**src/rtl/enable_period_meter_pkg.sv**
```systemverilog
// Shared definitions for the enable-strobe period meter: FSM state encoding
// and the width of the consecutive-match counter.
package enable_period_meter_pkg;

   localparam int MATCH_WIDTH = 4;

   typedef enum logic [1:0] {
      IDLE    = 2'd0,
      MEASURE = 2'd1,
      LOCKED  = 2'd2
   } meter_state_t;

endpackage

```
**src/rtl/enable_period_meter_sat_counter.sv**
```systemverilog
// Saturating up-counter with synchronous clear, load-to-1 and a terminal-count flag.
// Clear has priority over load, and load has priority over increment.
module sat_counter #(
   parameter int WIDTH = 8
) (
   input  logic             clk,
   input  logic             rst,
   input  logic             clr,
   input  logic             load,
   input  logic             inc,
   output logic [WIDTH-1:0] q,
   output logic             tc
);

   localparam logic [WIDTH-1:0] ONES = '1;

   logic [WIDTH-1:0] count_reg;

   always_ff @(posedge clk or posedge rst) begin
      if (rst) begin
         count_reg <= '0;
      end else if (clr) begin
         count_reg <= '0;
      end else if (load) begin
         count_reg <= WIDTH'(1);
      end else if (inc && (count_reg != ONES)) begin
         count_reg <= count_reg + 1'b1;
      end
   end

   assign q  = count_reg;
   assign tc = (count_reg == ONES);

endmodule

```
**src/rtl/enable_period_meter.sv**
```systemverilog
// Measures the clock count between one-cycle enable strobes, locks after
// LOCK_COUNT identical periods, and flags deviations and strobe loss.
module enable_period_meter
   import enable_period_meter_pkg::*;
#(
   parameter int CNT_WIDTH  = 8,
   parameter int LOCK_COUNT = 4
) (
   input  logic                 clk,
   input  logic                 i_rst,
   input  logic                 i_sclr,
   input  logic                 i_en,
   output logic [CNT_WIDTH-1:0] o_period,
   output logic                 o_valid,
   output logic                 o_locked,
   output logic                 o_err,
   output logic                 o_ovf
);

   localparam logic [MATCH_WIDTH-1:0] LOCK_TARGET   = MATCH_WIDTH'(LOCK_COUNT);
   localparam bit                     LOCK_ON_FIRST = (LOCK_COUNT == 1);

   meter_state_t           state_reg;
   logic [MATCH_WIDTH-1:0] match_reg;
   logic [CNT_WIDTH-1:0]   period_reg;
   logic                   valid_reg;
   logic                   locked_reg;
   logic                   err_reg;
   logic                   ovf_reg;

   logic [CNT_WIDTH-1:0]   cnt;
   logic                   cnt_tc;
   logic                   cnt_clr;
   logic                   cnt_load;
   logic                   cnt_inc;
   logic                   timeout;
   logic                   same_period;
   logic [MATCH_WIDTH-1:0] match_inc;

   // A strobe on the all-ones edge is a real period, so timeout requires i_en low.
   assign timeout     = (state_reg != IDLE) && !i_en && cnt_tc;
   assign cnt_clr     = i_sclr || timeout;
   assign cnt_load    = i_en;
   assign cnt_inc     = (state_reg != IDLE);
   assign same_period = (cnt == period_reg);
   assign match_inc   = match_reg + 1'b1;

   sat_counter #(
      .WIDTH (CNT_WIDTH)
   ) u_cnt (
      .clk  (clk),
      .rst  (i_rst),
      .clr  (cnt_clr),
      .load (cnt_load),
      .inc  (cnt_inc),
      .q    (cnt),
      .tc   (cnt_tc)
   );

   always_ff @(posedge clk or posedge i_rst) begin
      if (i_rst) begin
         state_reg  <= IDLE;
         match_reg  <= '0;
         period_reg <= '0;
         valid_reg  <= 1'b0;
         locked_reg <= 1'b0;
         err_reg    <= 1'b0;
         ovf_reg    <= 1'b0;
      end else begin
         valid_reg <= 1'b0;
         err_reg   <= 1'b0;
         ovf_reg   <= 1'b0;
         if (i_sclr) begin
            state_reg  <= IDLE;
            match_reg  <= '0;
            period_reg <= '0;
            locked_reg <= 1'b0;
         end else if (timeout) begin
            state_reg  <= IDLE;
            match_reg  <= '0;
            period_reg <= '0;
            locked_reg <= 1'b0;
            ovf_reg    <= 1'b1;
         end else begin
            case (state_reg)
               IDLE: begin
                  if (i_en) begin
                     state_reg <= MEASURE;
                  end
               end
               MEASURE: begin
                  if (i_en) begin
                     valid_reg <= 1'b1;
                     if (same_period && (match_reg != '0)) begin
                        match_reg <= match_inc;
                        if (match_inc == LOCK_TARGET) begin
                           state_reg  <= LOCKED;
                           locked_reg <= 1'b1;
                        end
                     end else begin
                        period_reg <= cnt;
                        match_reg  <= MATCH_WIDTH'(1);
                        if (LOCK_ON_FIRST) begin
                           state_reg  <= LOCKED;
                           locked_reg <= 1'b1;
                        end
                     end
                  end
               end
               LOCKED: begin
                  // match stays saturated while periods keep agreeing
                  if (i_en) begin
                     valid_reg <= 1'b1;
                     if (!same_period) begin
                        period_reg <= cnt;
                        match_reg  <= MATCH_WIDTH'(1);
                        err_reg    <= 1'b1;
                        if (!LOCK_ON_FIRST) begin
                           state_reg  <= MEASURE;
                           locked_reg <= 1'b0;
                        end
                     end
                  end
               end
               default: begin
                  state_reg <= IDLE;
               end
            endcase
         end
      end
   end

   assign o_period = period_reg;
   assign o_valid  = valid_reg;
   assign o_locked = locked_reg;
   assign o_err    = err_reg;
   assign o_ovf    = ovf_reg;

endmodule

```
**config.mk**
```make
export PLATFORM = ihp-sg13g2
export DESIGN_NAME = enable_period_meter
export DESIGN_NICKNAME = d
export VERILOG_FILES = /design/src/rtl/enable_period_meter_pkg.sv /design/src/rtl/enable_period_meter_sat_counter.sv /design/src/rtl/enable_period_meter.sv
export SDC_FILE = /design/constraint.sdc
export NUM_CORES = 1
export LEC_CHECK = 0
export ABC_AREA = 0
export BUFFER_PORTS_ARGS = -buffer_cell sg13g2_buf_2
export CORE_MARGIN = 20
export CORE_UTILIZATION = 30
export CTS_BUF_LIST = sg13g2_buf_8
export CTS_CLUSTER_SIZE = 6
export DETAILED_ROUTE_END_ITERATION = 16
export GPL_ROUTABILITY_DRIVEN = 0
export GPL_TIMING_DRIVEN = 0
export HOLD_SLACK_MARGIN = 0.05
export PLACE_DENSITY = 0.45
export SLEW_MARGIN = 20
export SYNTH_ARGS = -nofsm -noshare
export SYNTH_HDL_FRONTEND = slang
export SYNTH_SLANG_ARGS = --single-unit
export TNS_END_PERCENT = 100
```
**constraint.sdc**
```tcl
create_clock -name clk -period 2.5 [get_ports clk]
set_input_delay 0.5 -clock clk [delete_from_list [all_inputs] [get_ports clk]]
set_output_delay 0.5 -clock clk [all_outputs]
set_load 0.01 [all_outputs]
```
==> results.sh, run 1 <==
export IMPL_cts_tree="built"
export IMPL_r2r_start="u_cnt.q[1]"
export IMPL_wl_per_cell_um=26.16
export IMPL_post_cts_setup_buffer_count=0
export IMPL_multi_input_area_sq_um=1252
export IMPL_synth_xor_area_share_pct=8.901
export IMPL_tightest_slew_ps=331.7
export IMPL_reg2reg_depth=7
export IMPL_synth_area_sq_um=2609
export IMPL_drv_fanout=0
export IMPL_critPathKind="in2reg"
export IMPL_io_pins=16
export IMPL_cts_sinks=26
export IMPL_totalWireLength_um=4708
export IMPL_area_growth_pct=12.03
export IMPL_stdcell_count=180
export IMPL_tap_cells=0
export IMPL_hold_viol=0
export IMPL_grt_overflow_total=0
export IMPL_slew_headroom_pct=86.77
export IMPL_clock_path_buffers=2
export IMPL_place_inst=173
export IMPL_first_pass_iters=4
export IMPL_crit_top_cell="buf_1"
export IMPL_cp_start_kind="primary input"
export IMPL_critPathMaxStageDelay_ps=180
export IMPL_setup_tns_ps=0
export IMPL_clk_root_buffer_cell="buf_8"
export IMPL_yosysWarnings=1
export IMPL_clkTransAtPathRegs_ps=30
export IMPL_synth_simple_area_share_pct=23.57
export IMPL_fmax_mhz=617.2
export IMPL_arrival_ps=1650
export IMPL_yosysSeqAreaShare_pct=48.82
export IMPL_synth_top_area_cell="dfrbpq_1"
export IMPL_drive_above_1_share_pct=15.00
export IMPL_cp_top_family="buffers and inverters"
export IMPL_crit_slowest_cell="buf_1"
export IMPL_final_nets=184
export IMPL_hold_start="o_locked"
export IMPL_post_dp_hpwl_um=3582
export IMPL_dr_wl_metal4_um=62
export IMPL_grt_max_degree=9
export IMPL_fill_cells=517
export IMPL_synth_ff_type="dfrbpq_1"
export IMPL_die_w_um=133.3
export IMPL_synthCells=151
export IMPL_irDropWorstVdd_uv=1935
export IMPL_clk_latency_ps=150
export IMPL_synth_mux_area_fraction_pct=6.259
export IMPL_cp_max_fo=8
export IMPL_antenna_left=0
export IMPL_synth_top_area_share_pct=48.82
export IMPL_rows=23
export IMPL_ys_ff_latch=26
export IMPL_dieArea_sq_um=17760
export IMPL_min_path_cells=2
export IMPL_r2r_setup_slack_ps=950
export IMPL_synth_cell_types=27
export IMPL_wl_metal3_um=2270
export IMPL_grt_pass1_vias=1216
export IMPL_worstHoldEndpoint="o_locked"
export IMPL_reg2reg_to="o_period[2]"
export IMPL_crit_path_end_kind="register"
export IMPL_drt_iter0_drc=82
export IMPL_grt_use_total_pct=3.819
export IMPL_powerDensity_nw_per_um2=302.1
export IMPL_coreArea_sq_um=8054
export IMPL_cp_required_ps=2530
export IMPL_synth_comb_area_leader="simple AND/OR/NAND/NOR gates"
export IMPL_drc=0
export IMPL_seqCellArea_sq_um=1274
export IMPL_post_route_min_period_ps=1620
export IMPL_drv_cap=0
export IMPL_syn_nets=155
export IMPL_grt_pass1_wl_um=7380
export IMPL_vias=1167
export IMPL_status="completed"
export IMPL_syn_area_per_cell_sq_um=17.28
export IMPL_hold_buffers=0
export IMPL_worst_path_buf_inv=6
export IMPL_synth_commonest_cells="26 x dfrbpq_1, 18 x and2_1, 10 x nor2_1, 10 x xnor2_1, 9 x mux2_1"
export IMPL_total_power_mw=0.8830
export IMPL_numCtsBuffers=5
export IMPL_antenna_found_initial=0
export IMPL_synth_compound_area_share_pct=9.248
export IMPL_wirelength_metal2_um=2374
export IMPL_yosys_cell_count_top_type="dfrbpq_1"
export IMPL_numPortBuffers=14
export IMPL_htreeDepth=2
export IMPL_path_cells="buf_2 > buf_1 > inv_2 > buf_1 > a21oi_2 > buf_4 > buf_1 > and2_1 > mux2_1"
export IMPL_fin_skew_ps=2.337
export IMPL_maxSlewViolCount=0
export IMPL_cts_resized=0
export IMPL_antenna_cells=0
export IMPL_min_period_over_period_pct=64.81
export IMPL_synth_area_leaders="dfrbpq_1 49%, and2_1 6.3%, mux2_1 6.3%, xnor2_1 5.6%, xor2_1 3.3%"
export IMPL_hold_worst_slack_ps=311.5
export IMPL_hold_class="reg2reg"
export IMPL_dieHeight_um=133.3
export IMPL_setup_violations=0
export IMPL_vias_per_cell=6.483
export IMPL_rsz0062_at_grt="false"
export IMPL_start_util_pct=32.39
export IMPL_leakage_nw=334.0
-- how the worst max path moves through the flow --
| stage | startpoint | endpoint | slack, ps | cells past startpoint |
|---|---|---|---|---|
| 2_1_floorplan | i_en | u_cnt.q[4] | 1200 | 6 |
| 3_3_place_gp | i_rst | o_period[1] | 1050 | 2 |
| 3_5_place_dp | i_en | o_period[1] | 730 | 9 |
| 4_1_cts | i_en | o_period[2] | 880 | 9 |
| 5_1_grt | i_en | o_period[1] | 790 | 9 |
| 6_report | i_en | o_period[2] | 880 | 9 |
-- cells by family after synthesis --
group,Yosys count
and+or+nand+nor,65
muxes,9
buffers and inverters,12
AOI/OAI and AO/OA,23
xor gates and xnor gates,16
DFF,26
-- through the flow --
step / cell area, sq um / util [%] / worst slack [ps]
after floorplan: 2609 / - / 1202
after global placement: 2736 / 33.97 / 1050
after detailed placement: 2794 / 34.69 / 725.7
after CTS: 2923 / 36.29 / 880.3
after global routing: 2923 / 36.29 / 786.0
final: 2923 / 36.29 / 879.7
-- metal layers --
layer / GRT usage [%] / part of all wire (%)
Metal2: 8.747 / 50
Metal3: 6.748 / 48
Metal4: 0 / 1.3
Metal5: 0 / 0
-- cell type report --
cell class / count / share of cell area (%)
plain buffers: 3 / 1.117
clock buffers: 5 / 4.035
clock inverters: 2 / 0.3724
inverters: 9 / 1.738
multi-input cells: 113 / 42.83
flip-flops and latches: 26 / 43.58
repair buffers: 22 / 6.331
-- report_power, final --
part | total, mW | switching, mW | internal (mW)
clock | 0.254 | 0.104 | 0.150
sequential | 0.574 | 0.00425 | 0.570
combinational | 0.0548 | 0.0349 | 0.0199
-- worst register-to-register path, stage delays in order, from the launching register on --
cell and delay, ps:
dfrbpq_1 260, nand4_1 260, nor4_2 270, a21oi_2 180
buf_4 120, buf_1 130, and2_1 110, mux2_1 100
-- placed cells by master, fill, tap and decap left out --
cell       n
nand4_1    7
a22oi_1    1
nor2_2     1
o21ai_1    8
inv_1     10
a21oi_2    1
nor2_1    10
mux2_1     9
xnor2_1   10
and2_1    18
a21o_1     1
and4_1     4
buf_8      5
inv_2      1
xor2_1     6
buf_4      1
dfrbpq_1  26
nand3_1    5
buf_2     16
or2_1      1
nand2b_1   2
nor3_1     5
a221oi_1   4
nor2b_1    3
nor4_2     1
nor3_2     1
nand2_1    7
buf_1      8
a21oi_1    8
(Power assumes the default switching activity.)
==> inputs of run 2 (changes only) <==
--- a/config.mk
+++ b/config.mk
@@ -15,7 +15,7 @@
 export GPL_ROUTABILITY_DRIVEN = 0
 export GPL_TIMING_DRIVEN = 0
 export HOLD_SLACK_MARGIN = 0.05
-export PLACE_DENSITY = 0.45
+export PLACE_DENSITY = 0.46
 export SLEW_MARGIN = 20
 export SYNTH_ARGS = -nofsm -noshare
 export SYNTH_HDL_FRONTEND = slang
==> constraint.sdc (replaced) <==
create_clock -name clk -period 1.4 [get_ports clk]
set_input_delay 0.28 -clock clk [delete_from_list [all_inputs] [get_ports clk]]
set_output_delay 0.28 -clock clk [all_outputs]
set_load 0.01 [all_outputs]
==> results.sh, run 2 (synthesis results as in run 1) <==
export IMPL_p_switching_mw=0.2611
export IMPL_grt_pass1_vias=1233
export IMPL_fill_cells=523
export IMPL_crit_slowest_cell="dfrbpq_1"
export IMPL_setup_violations=0
export IMPL_fin_skew_ps=2.590
export IMPL_clk_root_buffer_cell="buf_8"
export IMPL_tap_cells=0
export IMPL_finalInstanceArea_sq_um=3005
export IMPL_powerDensity_nw_per_um2=528.8
export IMPL_clkTransAtPathRegs_ps=30
export IMPL_maxUsedRoutingLayer="Metal4"
export IMPL_maxSlewViolCount=0
export IMPL_power_frac_comb_pct=6.8
export IMPL_wl_metal3_um=2288
export IMPL_finalWorstSetupSlack_ps=90.87
export IMPL_antenna_left=0
export IMPL_drc=0
export IMPL_leakage_nw=327.1
export IMPL_grt_pass1_wl_um=7812
export IMPL_vias_per_cell=6.296
export IMPL_stdcell_count=189
export IMPL_drv_cap=0
export IMPL_final_core_util_pct=37.31
export IMPL_wirelength_metal2_um=2642
export IMPL_worst_path_buf_inv=0
export IMPL_vias=1190
export IMPL_drive_above_1_share_pct=16.40
export IMPL_rows=23
export IMPL_cts_sinks=26
export IMPL_drv_fanout=0
export IMPL_final_nets=193
export IMPL_place_area_sq_um=2794
export IMPL_dr_wl_metal4_um=31
export IMPL_area_growth_pct=15.16
export IMPL_power_internal_mw=1.327
export IMPL_die_w_um=133.3
export IMPL_arrival_ps=1320
export IMPL_wl_per_cell_um=26.25
export IMPL_power_frac_seq_pct=64.5
export IMPL_cp_required_ps=1410
export IMPL_r2r_start="u_cnt.q[6]"
export IMPL_grt_max_degree=9
export IMPL_total_power_mw=1.589
export IMPL_critPathKind="reg2reg"
export IMPL_clock_path_buffers=2
export IMPL_critPathMaxStageDelay_ps=260
export IMPL_io_pins=16
export IMPL_status="completed"
export IMPL_numPortBuffers=14
export IMPL_numCtsBuffers=5
export IMPL_cp_top_family="compound AO/OA/AOI/OAI gates"
export IMPL_antenna_cells=0
export IMPL_hold_class="in2reg"
export IMPL_coreArea_sq_um=8054
export IMPL_first_pass_iters=4
export IMPL_pre_cts_ws_ps=-185.6
export IMPL_start_util_pct=32.39
export IMPL_slew_headroom_pct=90.25
export IMPL_dieArea_sq_um=17760
export IMPL_clk_latency_ps=150
export IMPL_cp_start_kind="register"
export IMPL_cts_tree="built"
export IMPL_place_inst=173
export IMPL_drt_iter0_drc=68
export IMPL_crit_start="u_cnt.q[6]"
export IMPL_hold_start="i_en"
export IMPL_min_period_over_period_pct=93.51
export IMPL_cp_max_fo=6
export IMPL_final_common_cell="dfrbpq_1"
export IMPL_crit_path_end_kind="register"
export IMPL_irDropWorstVdd_uv=4278
export IMPL_grt_overflow_total=0
export IMPL_tightest_slew_ps=244.5
export IMPL_clock_power_share_pct=28.7
export IMPL_post_route_min_period_ps=1309
export IMPL_hold_viol=0
export IMPL_htreeDepth=2
export IMPL_antenna_found_initial=0
export IMPL_path_cells="xnor2_1 > nand4_1 > o21ai_1 > mux2_1 > a221oi_1"
export IMPL_post_dp_hpwl_um=3696
export IMPL_dieHeight_um=133.3
export IMPL_grt_use_total_pct=4.048
export IMPL_fmax_mhz=763.9
export IMPL_totalWireLength_um=4962
export IMPL_swShare_pct=16.43
export IMPL_final_cell_mix="25 x dfrbpq_1, 18 x and2_1, 17 x buf_2"
run 2: changes by cell type in the layout (fill, tap and decap cells not counted), sizes merged:
cell  delta
buf      +9
run 2: final timing paths:
check                               end  slack (ps)  cells after the start
min in group asynchronous      o_locked         640                      4
hold reg to reg                o_locked         310                      2
max in group asynchronous    u_cnt.q[2]         620                      4
setup reg to reg           match_reg[2]          90                      5
hold / removal             match_reg[2]         300                      2
setup / recovery           match_reg[2]          90                      5
run 2: repair_timing:
action,4_1_cts,5_1_grt
setup buffers,4,5
hold buffers,0,0
endpoints found under the setup margin,11,14
pin swaps,4,6
resized for setup,0,3
hold endpoints to repair,0,0
run 2: layer usage:
layer | vias to the layer above | global-route usage, %
Metal5 | - | 0
Metal4 | 0 | 0
Metal3 | 9 | 6.828
Metal2 | 560 | 9.707
Metal1 | 621 | -
run 2: worst register-to-register path, stage by stage (launching register included):
cell and delay, ps:
dfrbpq_1 260, xnor2_1 140, nand4_1 230, o21ai_1 210
mux2_1 200, a221oi_1 130
run 2: final cells by class:
cell class	instances	area, sq um	share of cell area, %
plain buffers	3	38.10	1.268
clock buffers	5	117.9	3.925
clock inverters	2	10.89	0.3623
inverters	9	50.80	1.691
multi-input cells	113	1257	41.85
flip-flops and latches	26	1276	42.45
repair buffers	31	254.0	8.454
run 2: through the flow:
| stage | hold WS (ps) | TNS, ps |
|---|---|---|
| global route | 299.3 | -1.362 |
| CTS | 299.9 | 0 |
| floorplan | 290.7 | 0 |
| global placement | 304.8 | -224.5 |
| detailed placement | 304.7 | -1124 |
| finish | 301.5 | 0 |
run 2: power by group through the flow:
stage | logic (mW) | registers [mW] | clock network (mW)
final | 0.107 | 1.03 | 0.456
after global routing | 0.118 | 1.03 | 0.494
after CTS | 0.100 | 1.02 | 0.465
after detailed placement | 0.0981 | 1.03 | 0
after global placement | 0.0916 | 1.03 | 0
after floorplan | 0.0686 | 1.03 | 0
==> inputs of run 3 (changes only) <==
--- a/config.mk
+++ b/config.mk
@@ -10,12 +10,13 @@
 export CORE_MARGIN = 20
 export CORE_UTILIZATION = 30
 export CTS_BUF_LIST = sg13g2_buf_8
-export CTS_CLUSTER_SIZE = 6
+export CTS_CLUSTER_SIZE = 5
 export DETAILED_ROUTE_END_ITERATION = 16
 export GPL_ROUTABILITY_DRIVEN = 0
 export GPL_TIMING_DRIVEN = 0
 export HOLD_SLACK_MARGIN = 0.05
 export PLACE_DENSITY = 0.46
+export SETUP_SLACK_MARGIN = 0.4
 export SLEW_MARGIN = 20
 export SYNTH_ARGS = -nofsm -noshare
 export SYNTH_HDL_FRONTEND = slang
==> results.sh, run 3 (synthesis results as in run 1) <==
export IMPL_final_nets=212
export IMPL_fin_skew_ps=3.307
export IMPL_path_cells="buf_1 > nand2_1 > nor4_2 > a21oi_2 > buf_8 > buf_16 > and2_1 > mux2_1"
export IMPL_place_area_sq_um=2840
export IMPL_grt_use_total_pct=4.318
export IMPL_final_core_util_pct=41.18
export IMPL_post_route_min_period_ps=1198
export IMPL_final_cell_mix="24 x buf_1, 23 x buf_2, 18 x and2_1"
export IMPL_vias=1273
export IMPL_setup_violations=0
export IMPL_clock_power_share_pct=28.8
export IMPL_powerDensity_nw_per_um2=491.4
export IMPL_htreeDepth=2
export IMPL_dieArea_sq_um=17760
export IMPL_cp_top_family="simple AND/OR/NAND/NOR gates"
export IMPL_drc=0
export IMPL_place_inst=173
export IMPL_stdcell_count=209
export IMPL_power_frac_seq_pct=63.0
export IMPL_crit_slowest_cell="dfrbpq_2"
export IMPL_clock_path_buffers=2
export IMPL_grt_overflow_total=0
export IMPL_clkTransAtPathRegs_ps=30
export IMPL_total_power_mw=1.630
export IMPL_die_w_um=133.3
export IMPL_cp_required_ps=1430
export IMPL_arrival_ps=1230
export IMPL_p_switching_mw=0.2800
export IMPL_wl_metal3_um=2484
export IMPL_drive_above_1_share_pct=32.06
export IMPL_crit_path_end_kind="register"
export IMPL_swShare_pct=17.18
export IMPL_grt_pass1_vias=1314
export IMPL_leakage_nw=312.7
export IMPL_rows=23
export IMPL_drv_fanout=0
export IMPL_drt_iter0_drc=115
export IMPL_start_util_pct=32.39
export IMPL_dr_wl_metal4_um=174
export IMPL_grt_max_degree=9
export IMPL_vias_per_cell=6.091
export IMPL_maxSlewViolCount=0
export IMPL_pre_cts_ws_ps=-73.18
export IMPL_coreArea_sq_um=8054
export IMPL_wirelength_metal2_um=2747
export IMPL_cts_sinks=26
export IMPL_post_dp_hpwl_um=3640
export IMPL_final_common_cell="buf_1"
export IMPL_power_internal_mw=1.350
export IMPL_hold_viol=0
export IMPL_clk_root_buffer_cell="buf_8"
export IMPL_critPathKind="reg2reg"
export IMPL_antenna_left=0
export IMPL_rsz0062_at_grt="true"
export IMPL_drv_cap=0
export IMPL_clk_latency_ps=150
export IMPL_tap_cells=0
export IMPL_first_pass_iters=4
export IMPL_totalWireLength_um=5407
export IMPL_dieHeight_um=133.3
export IMPL_min_period_over_period_pct=85.56
export IMPL_hold_buffers=0
export IMPL_area_growth_pct=27.12
export IMPL_power_frac_comb_pct=8.1
export IMPL_tightest_slew_ps=259.2
export IMPL_finalWorstSetupSlack_ps=202.2
export IMPL_slew_headroom_pct=89.66
export IMPL_worst_path_buf_inv=3
export IMPL_numPortBuffers=14
export IMPL_critPathMaxStageDelay_ps=200
export IMPL_cp_max_fo=8
export IMPL_wl_per_cell_um=25.87
export IMPL_finalInstanceArea_sq_um=3317
export IMPL_grt_pass1_wl_um=8330
export IMPL_fill_cells=510
export IMPL_cts_tree="built"
export IMPL_antenna_found_initial=0
export IMPL_io_pins=16
export IMPL_fmax_mhz=834.9
export IMPL_irDropWorstVdd_uv=3095
export IMPL_maxUsedRoutingLayer="Metal4"
export IMPL_cp_start_kind="register"
export IMPL_status="completed"
export IMPL_numCtsBuffers=5
export IMPL_antenna_cells=0
export IMPL_hold_class="reg2reg"
==> run 3: what timing repair did <==
action	in CTS	in global routing
setup endpoints to repair	22	23
pin swaps	11	19
resized for setup	10	15
hold endpoints to repair	0	0
setup buffers	19	9
==> run 3: cell type report <==
class	instances	area, sq um	share of cell area (%)
plain buffers	3	47.17	1.422
clock buffers	5	117.9	3.556
clock inverters	3	16.33	0.4923
inverters	9	50.80	1.532
multi-input cells	113	1310	39.50
flip-flops and latches	26	1303	39.28
repair buffers	50	471.7	14.22
==> run 3: per-layer routing <==
| metal | up-vias | GRT usage [%] |
|---|---|---|
| Metal3 | 34 | 7.008 |
| Metal1 | 660 | - |
| Metal5 | - | 0 |
| Metal2 | 579 | 10.72 |
| Metal4 | 0 | 0 |
==> run 3: final timing paths <==
path | from | end | slack (ps) | cells past startpoint
worst min-delay path | o_locked | o_locked | 310 | 2
worst max-delay path | u_cnt.q[6] | o_period[6] | 200 | 8
worst max register to register | u_cnt.q[6] | o_period[6] | 200 | 8
worst min register to register | o_locked | o_locked | 310 | 2
min in group asynchronous | i_rst | o_period[6] | 650 | 4
max in group asynchronous | i_rst | o_period[0] | 610 | 4
==> run 3: power groups by stage <==
stage / Sequential [mW] / Clock, mW / Combinational (mW)
6_report: 1.03 / 0.470 / 0.133
5_1_grt: 1.03 / 0.507 / 0.144
4_1_cts: 1.03 / 0.485 / 0.121
3_5_place_dp: 1.04 / 0 / 0.101
3_3_place_gp: 1.04 / 0 / 0.0957
2_1_floorplan: 1.04 / 0 / 0.0711
==> run 3: through the flow <==
stage / hold WS (ps) / setup TNS (ps)
5_1_grt: 325.5 / 0
4_1_cts: 307.9 / 0
3_3_place_gp: 300.8 / 0
3_5_place_dp: 304.6 / -391.2
6_report: 307.2 / 0
2_1_floorplan: 290.7 / 0
==> run 3: worst min-delay path, stage by stage, from the launching register on <==
cell      delay [ps]
dfrbpq_1         170
inv_1             40
a221oi_1          60
